### src/rtl/square_root_iterative_pkg.sv
// Shared types and elaboration helpers for the iterative square root unit.
package square_root_pkg;

    // Controller states: waiting, iterating, result held.
    typedef enum logic [1:0] {
        IDLE = 2'd0,
        RUN  = 2'd1,
        DONE = 2'd2
    } sqrt_state_e;

    // Width of a counter that must hold 0..n inclusive.
    function automatic int cnt_width(input int n);
        return (n < 1) ? 1 : $clog2(n + 1);
    endfunction

    // Operand width must be even so the radicand splits into bit pairs.
    function automatic bit width_legal(input int w);
        return (w >= 2) && ((w % 2) == 0);
    endfunction

endpackage

### src/rtl/square_root_iterative_if.sv
// Handshake and data bundle between the operand source and the root unit.
interface square_root_iterative_if #(
    parameter int WIDTH = 8
);
    import square_root_pkg::*;

    localparam int N = WIDTH / 2;

    logic             start;
    logic [WIDTH-1:0] alpha;
    logic             round_nearest;
    logic             busy;
    logic             valid;
    logic [N:0]       root;
    logic [N:0]       remainder;

    // Requester side: issues operands, observes results.
    modport master (
        output start, alpha, round_nearest,
        input  busy, valid, root, remainder
    );

    // Root unit side.
    modport slave (
        input  start, alpha, round_nearest,
        output busy, valid, root, remainder
    );

endinterface

### src/rtl/square_root_iterative_step.sv
// One restoring digit-by-digit iteration: brings in two radicand bits and
// decides the next root bit.
module square_root_step #(
    parameter int N = 4
) (
    input  logic [N-1:0] root_i,
    input  logic [N+1:0] rem_i,
    input  logic [1:0]   bits_i,
    output logic [N-1:0] root_o,
    output logic [N+1:0] rem_o
);
    import square_root_pkg::*;

    logic [N+1:0] rem_sh_s;
    logic [N+1:0] trial_s;
    logic         ge_s;
    logic [N:0]   root_ext_s;
    logic         unused_s;

    // Shift remainder and try subtracting 4*root+1. The running remainder
    // never exceeds 2*root, so its top two bits are zero before the shift.
    always_comb begin
        rem_sh_s   = {rem_i[N-1:0], bits_i};
        trial_s    = {root_i, 2'b01};
        ge_s       = (rem_sh_s >= trial_s);
        if (ge_s) begin
            rem_o = rem_sh_s - trial_s;
        end else begin
            rem_o = rem_sh_s;
        end
        root_ext_s = {root_i, ge_s};
        root_o     = root_ext_s[N-1:0];
        unused_s   = ^{rem_i[N+1:N], root_ext_s[N]};
    end

endmodule

### src/rtl/square_root_iterative.sv
// Sequential integer square root, one root bit per clock, with optional
// round-to-nearest and a floor-based remainder.
module square_root_iterative #(
    parameter int WIDTH = 8
) (
    input  logic                     clock,
    input  logic                     reset,
    square_root_iterative_if.slave   bus
);
    import square_root_pkg::*;

    localparam int N  = WIDTH / 2;
    localparam int CW = cnt_width(N);
    localparam logic [CW-1:0] LAST_ITER = CW'(N - 1);

    if (!width_legal(WIDTH)) begin : g_bad_width
        $error("square_root_iterative: WIDTH must be even and >= 2");
    end

    sqrt_state_e      state_q, state_d;
    logic [CW-1:0]    cnt_q, cnt_d;
    logic [WIDTH-1:0] sreg_q, sreg_d;
    logic             rnd_q, rnd_d;
    logic [N-1:0]     proot_q, proot_d;
    logic [N+1:0]     prem_q, prem_d;
    logic             busy_q, busy_d;
    logic             valid_q, valid_d;
    logic [N:0]       root_q, root_d;
    logic [N:0]       rem_q, rem_d;

    logic [N-1:0]     step_root_s;
    logic [N+1:0]     step_rem_s;

    square_root_step #(.N(N)) u_step (
        .root_i (proot_q),
        .rem_i  (prem_q),
        .bits_i (sreg_q[WIDTH-1 -: 2]),
        .root_o (step_root_s),
        .rem_o  (step_rem_s)
    );

    // Next-state logic: accept, iterate, and finalise the rounded result.
    always_comb begin
        state_d = state_q;
        cnt_d   = cnt_q;
        sreg_d  = sreg_q;
        rnd_d   = rnd_q;
        proot_d = proot_q;
        prem_d  = prem_q;
        busy_d  = busy_q;
        valid_d = valid_q;
        root_d  = root_q;
        rem_d   = rem_q;
        case (state_q)
            IDLE, DONE: begin
                if (bus.start) begin
                    state_d = RUN;
                    sreg_d  = bus.alpha;
                    rnd_d   = bus.round_nearest;
                    proot_d = {N{1'b0}};
                    prem_d  = {(N+2){1'b0}};
                    cnt_d   = {CW{1'b0}};
                    busy_d  = 1'b1;
                    valid_d = 1'b0;
                end else begin
                    state_d = state_q;
                end
            end
            RUN: begin
                sreg_d  = sreg_q << 2;
                proot_d = step_root_s;
                prem_d  = step_rem_s;
                cnt_d   = cnt_q + CW'(1);
                if (cnt_q == LAST_ITER) begin
                    state_d = DONE;
                    busy_d  = 1'b0;
                    valid_d = 1'b1;
                    rem_d   = step_rem_s[N:0];
                    // Round up when alpha >= r^2 + r + 1, i.e. rem > r.
                    if (rnd_q && (step_rem_s > {2'b00, step_root_s})) begin
                        root_d = {1'b0, step_root_s} + (N+1)'(1);
                    end else begin
                        root_d = {1'b0, step_root_s};
                    end
                end else begin
                    state_d = RUN;
                end
            end
            default: begin
                state_d = IDLE;
                busy_d  = 1'b0;
                valid_d = 1'b0;
            end
        endcase
    end

    // State and output registers with synchronous reset taking priority.
    always_ff @(posedge clock) begin
        if (reset) begin
            state_q <= IDLE;
            cnt_q   <= {CW{1'b0}};
            sreg_q  <= {WIDTH{1'b0}};
            rnd_q   <= 1'b0;
            proot_q <= {N{1'b0}};
            prem_q  <= {(N+2){1'b0}};
            busy_q  <= 1'b0;
            valid_q <= 1'b0;
            root_q  <= {(N+1){1'b0}};
            rem_q   <= {(N+1){1'b0}};
        end else begin
            state_q <= state_d;
            cnt_q   <= cnt_d;
            sreg_q  <= sreg_d;
            rnd_q   <= rnd_d;
            proot_q <= proot_d;
            prem_q  <= prem_d;
            busy_q  <= busy_d;
            valid_q <= valid_d;
            root_q  <= root_d;
            rem_q   <= rem_d;
        end
    end

    assign bus.busy      = busy_q;
    assign bus.valid     = valid_q;
    assign bus.root      = root_q;
    assign bus.remainder = rem_q;

endmodule

### src/flat_wrapper.sv
// flat-port wrapper written by rule: the top's interface ports become plain ports
module square_root_iterative_flat import square_root_pkg::*;
#(
    parameter int WIDTH = 8
)
  (clock, reset, bus_start, bus_alpha, bus_round_nearest, bus_busy, bus_valid, bus_root, bus_remainder);
  square_root_iterative_if #(.WIDTH(WIDTH)) bus_i ();
  input  logic clock;
  input  logic reset;
  input wire logic [$bits(bus_i.start)-1:0] bus_start;
  input wire logic [$bits(bus_i.alpha)-1:0] bus_alpha;
  input wire logic [$bits(bus_i.round_nearest)-1:0] bus_round_nearest;
  output wire logic [$bits(bus_i.busy)-1:0] bus_busy;
  output wire logic [$bits(bus_i.valid)-1:0] bus_valid;
  output wire logic [$bits(bus_i.root)-1:0] bus_root;
  output wire logic [$bits(bus_i.remainder)-1:0] bus_remainder;
  assign bus_i.start = bus_start;
  assign bus_i.alpha = bus_alpha;
  assign bus_i.round_nearest = bus_round_nearest;
  assign bus_busy = bus_i.busy;
  assign bus_valid = bus_i.valid;
  assign bus_root = bus_i.root;
  assign bus_remainder = bus_i.remainder;
  square_root_iterative #(.WIDTH(WIDTH)) u_core (.clock(clock), .reset(reset), .bus(bus_i));
endmodule
### config.mk
export PLATFORM = asap7
export DESIGN_NAME = square_root_iterative_flat
export DESIGN_NICKNAME = d
export VERILOG_FILES = /design/src/rtl/square_root_iterative_pkg.sv /design/src/rtl/square_root_iterative_if.sv /design/src/rtl/square_root_iterative_step.sv /design/src/rtl/square_root_iterative.sv /design/src/flat_wrapper.sv
export SDC_FILE = /design/constraint.sdc
export NUM_CORES = 1
export LEC_CHECK = 0
export BUFFER_PORTS_ARGS = -buffer_cell BUFx2_ASAP7_75t_R
export CORE_MARGIN = 1
export CORE_UTILIZATION = 35
export CORNER = WC
export DETAILED_ROUTE_END_ITERATION = 10
export PLACE_DENSITY = 0.64
export SETUP_SLACK_MARGIN = 20.0
export SYNTH_ARGS = -nofsm -noshare
export SYNTH_HDL_FRONTEND = slang
export SYNTH_SLANG_ARGS = --single-unit
### constraint.sdc
# times in ps, capacitances in fF
create_clock -name clock -period 640 [get_ports clock]
set_clock_uncertainty 10 [all_clocks]
set_input_delay 128 -clock clock [delete_from_list [all_inputs] [get_ports clock]]
set_output_delay 128 -clock clock [all_outputs]
set_load 1 [all_outputs]
After elaboration in Yosys (flattened, before gate mapping)
Index checks and enable logic that the tools add are counted.
{"block": "word_totals", "wordCells": 47, "output_inout_bits": 12, "regBits": 34}
{"block": "classes", "n_eq_ne": 5, "reduce_logical": 8, "addsub": 3, "order_cmp": 2, "n_mux": 19}
{"op": "4-bit case mux with 2 select lines", "count": 2}
{"op": "8-bit case mux with 2 select lines", "count": 1}
{"op": "4-bit two-way mux", "count": 2}
{"op": "8-bit two-way mux", "count": 1}
{"op": "2-bit AND reduction", "count": 4}
{"op": "6-bit greater-or-equal comparator", "count": 1}
{"op": "6-bit by 4-bit greater-than comparator with 1-bit output", "count": 1}
{"op": "6-bit two-way mux", "count": 1}
{"op": "3-bit case mux with 2 select lines", "count": 1}
{"op": "6-bit subtractor", "count": 1}
{"op": "4-bit by 1-bit adder with 5-bit output, second input constant", "count": 1}
{"op": "5-bit two-way mux", "count": 1}
{"op": "1-bit two-way mux", "count": 4}
{"op": "2-bit two-way mux", "count": 2}
{"op": "1-bit case mux with 2 select lines", "count": 2}
{"op": "2-bit case mux with 2 select lines", "count": 1}
{"op": "3-bit by 1-bit adder with 3-bit output, second input constant", "count": 1}
{"op": "3-bit by 2-bit == test with 1-bit output, second input constant", "count": 1}
{"op": "3-bit two-way mux", "count": 1}
{"op": "2-bit by 1-bit == test with 1-bit output, second input constant", "count": 1}
{"op": "2-bit == test, second input constant", "count": 1}
{"op": "2-bit zero test", "count": 1}
{"op": "2-bit by 1-bit != test with 1-bit output, second input constant", "count": 1}
{"op": "2-bit != test, second input constant", "count": 1}
{"op": "3 further kinds", "count": 3}

Logic depth before layout (Yosys ltp)
Gate-level depths: netlist of run 1.
{"block": "depth", "depth_word": 5, "mapped_depth": 15, "ltp_nobuf": 13}

Modules after synthesis
Synthesis of run 1 repeated with hierarchy kept, for this count alone.
{"block": "unflattened", "cells_unflattened": 254, "area_unflattened_um2": 30.283}
{"mod": "square_root_iterative", "n_inst": 1, "cells_per_inst": 202, "area_per_inst_um2": 25.063}
{"mod": "square_root_step", "n_inst": 1, "cells_per_inst": 52, "area_per_inst_um2": 5.220}

Least setup slack after synthesis of run 1
Ideal clock, no wire load.
{"block": "synth_timing", "path_kind": "reg2reg", "startpoint": "register u_core.prem_q[1]", "endpoint": "register u_core.root_q[2] (netlist: u_core.bus.root[2])", "required_ps": 621.8, "period_less_slack_ps": 675.6, "stages_incl_launch_ff": 15, "setup_time_ps": 8.2, "path_buffers": 1, "arrival_ps": 657.4, "path_slack_ps": -35.6, "path_cell_list": "DFFHQNx1 -> INVx2 -> OA222x2 -> OR3x1 -> INVx2 -> FAx1 -> XNOR2x2 -> XNOR2x2 -> NOR2x1 -> AO32x1 -> AO211x2 -> AO21x2 -> OA211x2 -> AO32x1 -> BUFx3"}
{"block": "synth_via", "elab_chain_len": 5, "word_cells_on_any_way": 7, "classes_between": "2 x add/sub; 2 x order compare; 2 x mux; 1 x reduce/logical"}
{"element": "from (decl)", "line_no": "square_root_iterative.sv:25", "source": "logic [N+1:0] prem_q, prem_d;"}
{"element": "from (signal assigned)", "line_no": "square_root_iterative.sv:105", "source": "prem_q <= {(N+2){1'b0}};"}
{"element": "from (signal assigned)", "line_no": "square_root_iterative.sv:116", "source": "prem_q <= prem_d;"}
{"element": "6-bit subtractor / 6-bit greater-or-equal comparator (equally long branches)", "line_no": "square_root_iterative_step.sv:27, square_root_iterative_step.sv:25"}
{"element": "6-bit two-way mux", "line_no": "square_root_iterative_step.sv:26", "source": "if (ge_s) begin"}
{"element": "6-bit by 4-bit greater-than comparator with 1-bit output", "line_no": "square_root_iterative.sv:80", "source": "if (rnd_q && (step_rem_s > {2'b00, step_root_s})) begin"}
{"element": "1-bit logical AND", "line_no": "square_root_iterative.sv:80"}
{"element": "5-bit two-way mux *", "line_no": "square_root_iterative.sv:80"}
{"element": "to (signal assigned)", "line_no": "square_root_iterative.sv:108", "source": "root_q <= {(N+1){1'b0}};"}
{"element": "to (signal assigned)", "line_no": "square_root_iterative.sv:119", "source": "root_q <= root_d;"}
{"element": "to (decl)", "line_no": "square_root_iterative.sv:28", "source": "logic [N:0] root_q, root_d;"}
Every way passes the cells marked *; elsewhere a longest branch is shown, timed or not.
A chain may end at the register's enable or synchronous reset.

Worst setup path in the final report of run 1
{"block": "layout_timing", "startpoint": "register u_core.prem_q[0]", "endpoint": "register u_core.root_q[1] (netlist: u_core.bus.root[1])"}
The elaborated chain is that of the path after synthesis.

==> impl_metrics.yaml, run 1 <==
timing:
  finalSetupTns_ps: -29.02
  layout_setup_ws_ps: -11.67
  clock.fmax_mhz: 1535
  finalCritPeriodShare_pct: 101.8
  tightest_slew_ps: 172.4
  relSlewSlack_pct: 46.13
  hold_viol_final: 0
  setup_viol: 4
  period_needed_ps: 651.7
  rsz0062_at_grt: "yes"
  slew_viol_final: 0
global_route:
  grt_max_degree: 24
  grt_use_total_pct: 5.497
  grt_pass1_wl_um: 887
  grt_pass1_vias: 1952
  grt-ovfl-total: 0
setup_path:
  reg2reg_to: "u_core.bus.root[1]"
  worstReg2RegStart: "u_core.prem_q[0]"
  required_ps: 709
  slowest_stage: "DFFHQNx1"
  r2r.worst_path.cells: 14
  cpPeakStageDelay_ps: 107
  cp.arrival_ps: 720
  critPathMaxFanout: 3
  r2r_slack_ps: -12
  cp-end-kind: "register"
  cp-start-kind: "register"
  timing_worst_setup_path_type: "reg2reg"
  crit_chain: "INVx4 -> OA222x2 -> OR3x1 -> INVx2 -> FAx1 -> XNOR2x2 -> XNOR2x2 -> NOR2x1 -> AO32x1 -> AO211x2 -> BUFx3 -> NAND2x2 -> XNOR2x2 -> OA211x2"
  crit_top_cell: "XNOR2x2"
yosys:
  syn_inst: 243
  synthesis.nets: 257
  synth_compound_area_share_pct: 27.61
  seq_area_frac_synth_pct: 32.37
  yosys_warnings: 1
  synth_area_um2: 30.63
  ys_ff_latch: 34
  ys.flop_type: "DFFHQNx1"
  synth_xor_area_share_pct: 4.236
  syn_area_per_cell_um2: 0.1261
  synth.distinct_cells: 41
  synth_adder_area_share_pct: 1.333
  synthArstFlopShare_pct: 0
  synth-simple-area-share_pct: 22.18
  synth_comb_area_leader: "compound AO/OA/AOI/OAI gates"
placement:
  dp.cells: 326
  routabilityCongestion: 0.5780
  dp_hpwl_um: 402.4
  io_buffers: 23
drt:
  via_count: 2124
  drt.antenna.violating_nets: 0
  wl_m3_um: 263
  drt_wl_total_um: 548
  drt_iter0_drc: 23
  wl_m4_um: 47
  drc_errors: 0
  drt-wirelength-per-cell_um: 1.602
  via_per_inst: 6.211
  m2_length_um: 222
  firstDrtPassIters: 2
  highest_layer: "M5"
final_layout:
  syn_to_final_growth_pct: 13.04
  layoutNonFillerInstCount: 342
  diodes: 0
  layout-drive-gt1-share_pct: 48.18
  fin_nets: 287
  fill_cells: 426
floorplan:
  core_area_um2: 85.26
  die_height_um: 11.36
  rows: 34
  ioPinCount: 24
  start_util_pct: 35.93
  die_width_um: 11.36
  die_area_um2: 128.9
power:
  power_density_nw_per_um2: 4193
  leakage_nw: 441.6
  p_int_w: 0.00009297
  p_sw_w: 0.00005179
  ir_worst_vdd_mv: 1.070
  p_seq_share_pct: 38.2
  swShare_pct: 35.67
  clkPwrFrac_pct: 18.6
  power.share.combinational_pct: 43.2
clock_tree:
  cts_tree: "done"
  insertion_delay_ps: 80
  hold_buffers: 0
  clk_pin_slew_ps: 59
  root_buffer: "BUFx2"
  clock_sinks: 34
  cts_max_path_buffers: 2
  numCtsBuffers: 5
  cts-htree-levels: 2
run:
  cap_violations: 0
status:
  outcome: "complete, but fails checks"
  violations: "negative setup slack"
min_path:
  min_to: "u_core.bus.root[4]"
  worst_hold_path_type: "in2reg"
  hold_path_startpoint: "reset"
  holdPathStages: 2
[how the worst max path moves through the flow]
| stage | from | to | depth (start not counted) |
|---|---|---|---|
| 6_report | u_core.prem_q[0] | u_core.bus.root[1] | 14 |
| 5_1_grt | u_core.prem_q[1] | u_core.bus.root[4] | 13 |
| 4_1_cts | u_core.prem_q[0] | u_core.bus.root[4] | 13 |
| 3_5_place_dp | u_core.prem_q[0] | u_core.bus.root[4] | 13 |
| 3_3_place_gp | u_core.prem_q[0] | u_core.bus.root[4] | 13 |
| 2_1_floorplan | u_core.proot_q[0] | u_core.bus.root[2] | 14 |
[critical path, delay by kind of cell, from the launching register on]
family                     cells  cell delay (ps)
AOI/OAI and AO/OA              4              199
xor gates and xnor gates       3              167
adders and majority gates      1               35
buffers and inverters          3               67
DFF                            1              107
and+or+nand+nor                3               65
[kinds of logic (layout without fill, tap and decap cells)]
group	count (synthesis)	count (layout)
simple gates	75	75
compound gates	66	66
buf+inv	58	89
flops	34	34
xor+xnor	8	8
fa+ha+maj	2	2
[timing repair]
| action | in CTS | in global routing |
|---|---|---|
| setup buffers | 4 | 4 |
| pin swaps | 4 | 3 |
| gates resized for setup | 0 | 1 |
| setup endpoints to repair | 4 | 5 |
| hold endpoints to repair | 0 | 0 |
| cloned | 0 | 0 |
[flip-flops by register name, summed over array words and instances (netlist names)]
register              count
u_core.bus.remainder      5
u_core.rnd_q              1
u_core.state_q            2
u_core.cnt_q              3
u_core.bus.valid          1
u_core.prem_q             4
u_core.bus.root           5
u_core.sreg_q             8
u_core.proot_q            4
u_core.bus.busy           1
[cells in the mapped netlist, types with 2 or more instances]
library cell   n  area (um^2)
NAND2x1       18        1.575
OR2x2          3       0.2624
INVx1         26        1.137
OAI22x1        8        1.166
BUFx2         19        1.385
AO21x1         6       0.5249
FAx1           2       0.4082
OR3x1          9       0.7873
AO211x2        3       0.6998
INVx2          5       0.2916
AND2x2        22        1.925
NOR2x1        15        1.312
NOR3x1         2       0.3208
OA21x2        12        1.225
AND3x1         2       0.1750
BUFx6f         4       0.5832
AO221x1        2       0.2916
XNOR2x2        7        1.123
OA211x2       12        1.400
AO32x1         9        1.050
AOI21x1        4       0.4666
DFFHQNx1      34        9.914
[power groups by stage]
stage,clock [W],combinational [W],sequential (W)
2_1_floorplan,0,0.0000509,0.0000577
3_3_place_gp,0,0.0000592,0.0000576
3_5_place_dp,0,0.0000594,0.0000577
4_1_cts,0.0000275,0.0000601,0.0000555
5_1_grt,0.0000294,0.0000653,0.0000558
6_report,0.0000270,0.0000627,0.0000555
[per-layer routing]
| layer | up-vias | track usage (%) |
|---|---|---|
| M7 | - | 0 |
| M6 | 0 | 0 |
| M5 | 0 | 1.755 |
| M4 | 17 | 2.076 |
| M3 | 100 | 10.53 |
| M2 | 1138 | 12.56 |
| M1 | 869 | - |
[area by class of cell]
| type | instances | area (um^2) | share of cell area, % |
|---|---|---|---|
| well taps | 68 | 1.983 | 5.726 |
| multi-input cells | 151 | 17.01 | 49.14 |
| flip-flops and latches | 34 | 9.914 | 28.63 |
| clock inverters | 3 | 0.2479 | 0.7158 |
| clock buffers | 5 | 0.3645 | 1.053 |
| repair buffers | 48 | 3.514 | 10.15 |
| inverters | 33 | 1.589 | 4.589 |
[layout by cell type (no fill, tap or decap), drive strengths merged, types with 3 or more instances in the layout]
cell     n
OA211   12
AO32     9
INV     36
AOI21    4
AO211    3
DFFHQN  34
AND2    22
NAND2   18
OR2      4
OAI22    8
XNOR2    8
OR3      9
AO21     7
BUF     53
NOR2    15
OA21    12
[per-stage QoR]
step / hold slack, ps / setup WS (ps) / power, W / instance area (um^2) / utilization (%)
5_1_grt: 65.39 / -26.61 / 0.0001505 / 34.63 / 40.61
2_1_floorplan: 72.47 / -32.20 / 0.0001086 / 30.63 / -
6_report: 70.58 / -11.67 / 0.0001452 / 34.63 / 40.61
4_1_cts: 69.12 / -6.373 / 0.0001431 / 34.26 / 40.18
3_5_place_dp: 75.67 / 0.4395 / 0.0001170 / 33.36 / 39.12
3_3_place_gp: 75.71 / 6.592 / 0.0001168 / 33.36 / 39.12
Power figures use the tool's default switching activity.
==> run 2: changes to the inputs <==
--- a/config.mk
+++ b/config.mk
@@ -6,6 +6,7 @@
 export NUM_CORES = 1
 export LEC_CHECK = 0
 export BUFFER_PORTS_ARGS = -buffer_cell BUFx2_ASAP7_75t_R
+export CORE_ASPECT_RATIO = 0.6
 export CORE_MARGIN = 1
 export CORE_UTILIZATION = 35
 export CORNER = WC
==> run 2 against run 1 <==
The flow now finishes without violations. Wire length increased by 4.4%. Power increased by 14%. Clock-buffer cell count up 3. Setup slack gained 12 ps. Non-clock buffer count decreased by 4. Critical path depth decreased by 1. Register-to-register slack gained 12 ps. First-iteration DRC count rose by 130%. Cell count shrank 5.8%. Global-route usage is essentially flat.
==> impl_metrics.yaml, run 2 (synthesis gave the netlist of run 1 again) <==
setup_path:
  cp-start-kind: "register"
  timing_worst_setup_path_type: "reg2reg"
  cp.arrival_ps: 688
  critical-path-top-delay-family: "compound AO/OA/AOI/OAI gates"
  cpPeakStageDelay_ps: 98
  crit_top_cell: "XNOR2x2"
  critPathMaxFanout: 4
  crit_chain: "INVx4 -> OA211x2 -> OR3x1 -> INVx2 -> FAx1 -> XNOR2x2 -> XNOR2x2 -> NOR2x1 -> AO32x1 -> AO211x2 -> AO21x2 -> OR4x2 -> AOI21x1"
  crit_buf_inv: 2
  slowest_stage: "DFFHQNx1"
  required_ps: 689
  cp-end-kind: "register"
drt:
  drt.antenna.violating_nets: 0
  drt-wirelength-per-cell_um: 1.776
  firstDrtPassIters: 3
  drt_iter0_drc: 52
  drc_errors: 0
  wl_m4_um: 52
  via_count: 2103
  m2_length_um: 305
  drt_wl_total_um: 572
  via_per_inst: 6.531
  wl_m3_um: 204
timing:
  setup_viol: 0
  period_needed_ps: 639.4
  tightest_slew_ps: 169.5
  finalSetupTns_ps: 0
  clock.fmax_mhz: 1564
  rsz0062_at_grt: "yes"
  relSlewSlack_pct: 47.05
  finalCritPeriodShare_pct: 99.90
  slew_viol_final: 0
  hold_viol_final: 0
placement:
  dp_hpwl_um: 436
  placed_area_um2: 32.98
  routabilityCongestion: 0.5326
  io_buffers: 23
final_layout:
  layout_commonest_cell: "BUFx2"
  layout-drive-gt1-share_pct: 47.04
  mostFrequentLayoutCells: "43 x BUFx2, 34 x DFFHQNx1, 26 x INVx1"
  diodes: 0
  fin_nets: 283
  fin_area_um2: 34.47
  syn_to_final_growth_pct: 12.52
  largest_reg_flops: 8
  regMostFlops: "u_core.sreg_q"
floorplan:
  die_width_um: 14.08
  start_util_pct: 36.24
  die_height_um: 9.246
  core_area_um2: 84.53
  die_area_um2: 130.2
  rows: 26
  ioPinCount: 24
clock_tree:
  cts_tree: "done"
  clk_pin_slew_ps: 35
  cts-htree-levels: 2
  cts-resized-gates: 0
  numCtsBuffers: 5
  hold_buffers: 0
  root_buffer: "BUFx4"
  cts_max_path_buffers: 2
  insertion_delay_ps: 80
  clock_sinks: 34
power:
  power_density_nw_per_um2: 4794
  leakage_nw: 449.8
  power_w: 0.0001653
  ir_worst_vdd_mv: 1.052
global_route:
  top_usage_layer: "M2"
  grtUsagem4_pct: 2.612
  grtUsagem3_pct: 7.630
  grt_use_total_pct: 5.544
  grt_max_degree: 20
  grtUsagem2_pct: 16.36
  grt_pass1_wl_um: 924
  grt_pass1_vias: 1888
  grt-ovfl-total: 0
status:
  outcome: "finished, final reports clean"
run:
  cap_violations: 0
min_path:
  worst_hold_path_type: "in2reg"
==> run 2: cell count changes in the layout (fill, tap and decap cells not counted) <==
cell and change:
INVx3 -2, BUFx10 +1, BUFx24 +1, BUFx4 +5, NAND2x2 -1, BUFx4f +1, INVx5 -1, BUFx2 -9
NAND2x1 +1
==> run 2: final timing paths <==
| kind | from | to | slack, ps | depth (start not counted) |
|---|---|---|---|---|
| hold / removal | reset | u_core.bus.root[4] | 72 | 2 |
| setup / recovery | u_core.prem_q[0] | u_core.bus.root[4] | 0.6 | 13 |
| hold reg to reg | u_core.bus.remainder[4] | u_core.bus.remainder[4] | 79 | 1 |
| setup reg to reg | u_core.prem_q[0] | u_core.bus.root[4] | 0.6 | 13 |
==> run 2: cell type report <==
| type | instances | area (um^2) |
|---|---|---|
| Fill cell | 422 | 50.07 |
| Multi-Input combinational cell | 151 | 16.96 |
| Sequential cell | 34 | 9.914 |
| Timing Repair Buffer | 44 | 3.222 |
| Inverter | 33 | 1.589 |
| Tap cell | 52 | 1.516 |
| Clock buffer | 8 | 1.268 |
==> run 2: worst reg2reg max path, stage by stage, from the launching register on <==
cell and delay [ps]:
DFFHQNx1 98, INVx4 17, OA211x2 56, OR3x1 55, INVx2 20, FAx1 27, XNOR2x2 49, XNOR2x2 44
NOR2x1 14, AO32x1 56, AO211x2 42, AO21x2 44, OR4x2 69, AOI21x1 18
==> run 2: layer usage <==
metal / up-vias / share of wire (%)
M1: 861 / -
M2: 1138 / 53
M3: 94 / 36
M4: 10 / 9.1
M5: 0 / 1.6
M6: 0 / 0
M7: - / 0
==> run 2: repair_timing <==
item	CTS	global route
gates cloned	0	0
setup endpoints to repair	4	5
setup buffers	1	2
pin swaps	2	0
==> run 2: where the power goes <==
part,switching [W],total [W],internal (W)
sequential,0.00000266,0.0000557,0.0000529
combinational,0.0000302,0.0000616,0.0000311
clock,0.0000173,0.0000479,0.0000306
total,0.0000502,0.000165,0.000115
==> run 2: stage by stage <==
step,util [%],hold slack (ps),worst slack [ps],std cells
3_5_place_dp,39.01,81.67,2.601,311
6_report,40.77,72.13,0.6248,322
2_1_floorplan,-,72.47,-32.20,243
3_3_place_gp,39.01,76.97,6.343,311
5_1_grt,40.77,70.63,-14.18,322
4_1_cts,40.60,71.38,2.153,320
==> run 3: changes to the inputs <==
--- a/config.mk
+++ b/config.mk
@@ -11,7 +11,7 @@
 export CORE_UTILIZATION = 35
 export CORNER = WC
 export DETAILED_ROUTE_END_ITERATION = 10
-export PLACE_DENSITY = 0.64
+export PLACE_DENSITY = 0.62
 export SETUP_SLACK_MARGIN = 20.0
 export SYNTH_ARGS = -nofsm -noshare
 export SYNTH_HDL_FRONTEND = slang
==> run 3 against run 2 <==
Die area is the same. Sequential power is essentially flat. Power shrank 8.5%. Critical endpoint unchanged. Combinational power is essentially flat. Clock-buffer cell count is the same. Global-route usage shrank 0.098 points. Non-clock buffer count grew 5. Maximum frequency grew 0.32%. Critical path type unchanged. Clock power shrank 29%. Register-to-register slack gained 2 ps. Cell count grew 1.6%.
==> impl_metrics.yaml, run 3 (synthesis gave the netlist of run 1 again) <==
floorplan:
  die_width_um: 14.08
  core_area_um2: 84.53
  ioPinCount: 24
  die_area_um2: 130.2
  die_height_um: 9.246
  start_util_pct: 36.24
  rows: 26
final_layout:
  layout_commonest_cell: "BUFx2"
  syn_to_final_growth_pct: 12.37
  layout-drive-gt1-share_pct: 48.00
  largest_reg_flops: 8
  diodes: 0
  mostFrequentLayoutCells: "48 x BUFx2, 34 x DFFHQNx1, 26 x INVx1"
  regMostFlops: "u_core.sreg_q"
  fin_nets: 288
  layoutNonFillerInstCount: 327
timing:
  period_needed_ps: 637.3
  slew_viol_final: 0
  setup_viol: 0
  hold_ws_ps: 74.68
  rsz0062_at_grt: "yes"
  finalCritPeriodShare_pct: 99.58
  layout_setup_ws_ps: 2.659
  tightest_slew_ps: 180.1
  finalSetupTns_ps: 0
  clock.fmax_mhz: 1569
  hold_viol_final: 0
  relSlewSlack_pct: 43.72
placement:
  place_ws_ps: 1.904
  dp.cells: 314
  routabilityCongestion: 0.5448
  dp_hpwl_um: 432.9
  io_buffers: 23
status:
  outcome: "finished, final reports clean"
clock_tree:
  root_buffer: "BUFx4"
  clk_pin_slew_ps: 32
  cts-htree-levels: 2
  clock_sinks: 34
  numCtsBuffers: 5
  insertion_delay_ps: 80
  cts_max_path_buffers: 2
  cts_tree: "done"
global_route:
  grt_use_total_pct: 5.446
  grt_pass1_vias: 1895
  grt_max_degree: 22
  grt-ovfl-total: 0
  grt_pass1_wl_um: 906
setup_path:
  crit_top_cell: "XNOR2x2"
  timing_worst_setup_path_type: "reg2reg"
  cp-end-kind: "register"
  required_ps: 687
  cp-start-kind: "register"
  cp.arrival_ps: 685
  crit_chain: "INVx4 -> OA211x2 -> OR3x1 -> INVx2 -> FAx1 -> XNOR2x2 -> XNOR2x2 -> NOR2x1 -> AO32x1 -> AO211x2 -> AO21x2 -> OR4x2 -> AOI21x1"
  crit_buf_inv: 2
  critical-path-top-delay-family: "compound AO/OA/AOI/OAI gates"
  critPathMaxFanout: 4
  cpPeakStageDelay_ps: 97
  slowest_stage: "DFFHQNx1"
power:
  ir_worst_vdd_mv: 1.146
  power_w: 0.0001512
  power_density_nw_per_um2: 4392
  leakage_nw: 447.2
drt:
  drt_wl_total_um: 558
  drc_errors: 0
  via_count: 2131
  via_per_inst: 6.517
  drt-wirelength-per-cell_um: 1.706
  drt.antenna.violating_nets: 0
  drt_iter0_drc: 53
  firstDrtPassIters: 4
min_path:
  worst_hold_path_type: "in2reg"
run:
  cap_violations: 0
-- run 3: cell count changes in the layout (fill, tap and decap cells not counted) --
cell,delta
BUFx10,-1
BUFx24,-1
BUFx4f,+2
BUFx2,+5
-- run 3: worst register-to-register path, stage by stage (launching register included) --
cell,delay (ps)
DFFHQNx1,97
INVx4,17
OA211x2,56
OR3x1,54
INVx2,19
FAx1,28
XNOR2x2,51
XNOR2x2,44
NOR2x1,13
AO32x1,56
AO211x2,42
AO21x2,42
OR4x2,69
AOI21x1,18
-- run 3: path summary, 6_finish.rpt --
check / slack [ps] / startpoint / to / depth (start not counted)
setup reg to reg: 3 / u_core.prem_q[0] / u_core.bus.root[4] / 13
hold / removal: 75 / reset / u_core.cnt_q[2] / 2
hold reg to reg: 78 / u_core.bus.remainder[4] / u_core.bus.remainder[4] / 1
setup / recovery: 3 / u_core.prem_q[0] / u_core.bus.root[4] / 13
-- run 3: power by group --
group | total (W) | switching [W] | internal (W) | leakage [nW]
combinational | 0.0000616 | 0.0000298 | 0.0000314 | 345
sequential | 0.0000555 | 0.00000247 | 0.0000530 | 88.7
clock | 0.0000341 | 0.0000165 | 0.0000177 | 13.9
-- run 3: metrics by stage --
step,cell area (um^2),utilization [%]
2_1_floorplan,30.63,-
3_3_place_gp,33.20,39.27
3_5_place_dp,33.20,39.27
4_1_cts,34.20,40.46
5_1_grt,34.42,40.72
6_report,34.42,40.72
-- run 3: repair_timing --
| action | in CTS | in global routing |
|---|---|---|
| cloned | 0 | 0 |
| pin swaps | 6 | 7 |
| gates resized for setup | 0 | 0 |
| setup buffers | 2 | 3 |
| setup endpoints to repair | 4 | 5 |
| hold buffers | 0 | 0 |
-- run 3: routing by layer --
metal | wire length [um] | part of all wire [%] | vias up | track usage, %
M4 | 56 | 10 | 14 | 2.612
M7 | 0 | 0 | - | 0
M3 | 209 | 37 | 93 | 7.940
M1 | - | - | 870 | -
M2 | 280 | 50 | 1154 | 15.18
M6 | 0 | 0 | 0 | 0
M5 | 10 | 1.8 | 0 | 1.258
-- run 3: layout make-up --
cell class	count	area, um^2
Fill cell	425	50.11
Sequential cell	34	9.914
Tap cell	52	1.516
Inverter	33	1.589
Multi-Input combinational cell	151	16.96
Clock buffer	8	0.8602
Timing Repair Buffer	49	3.587
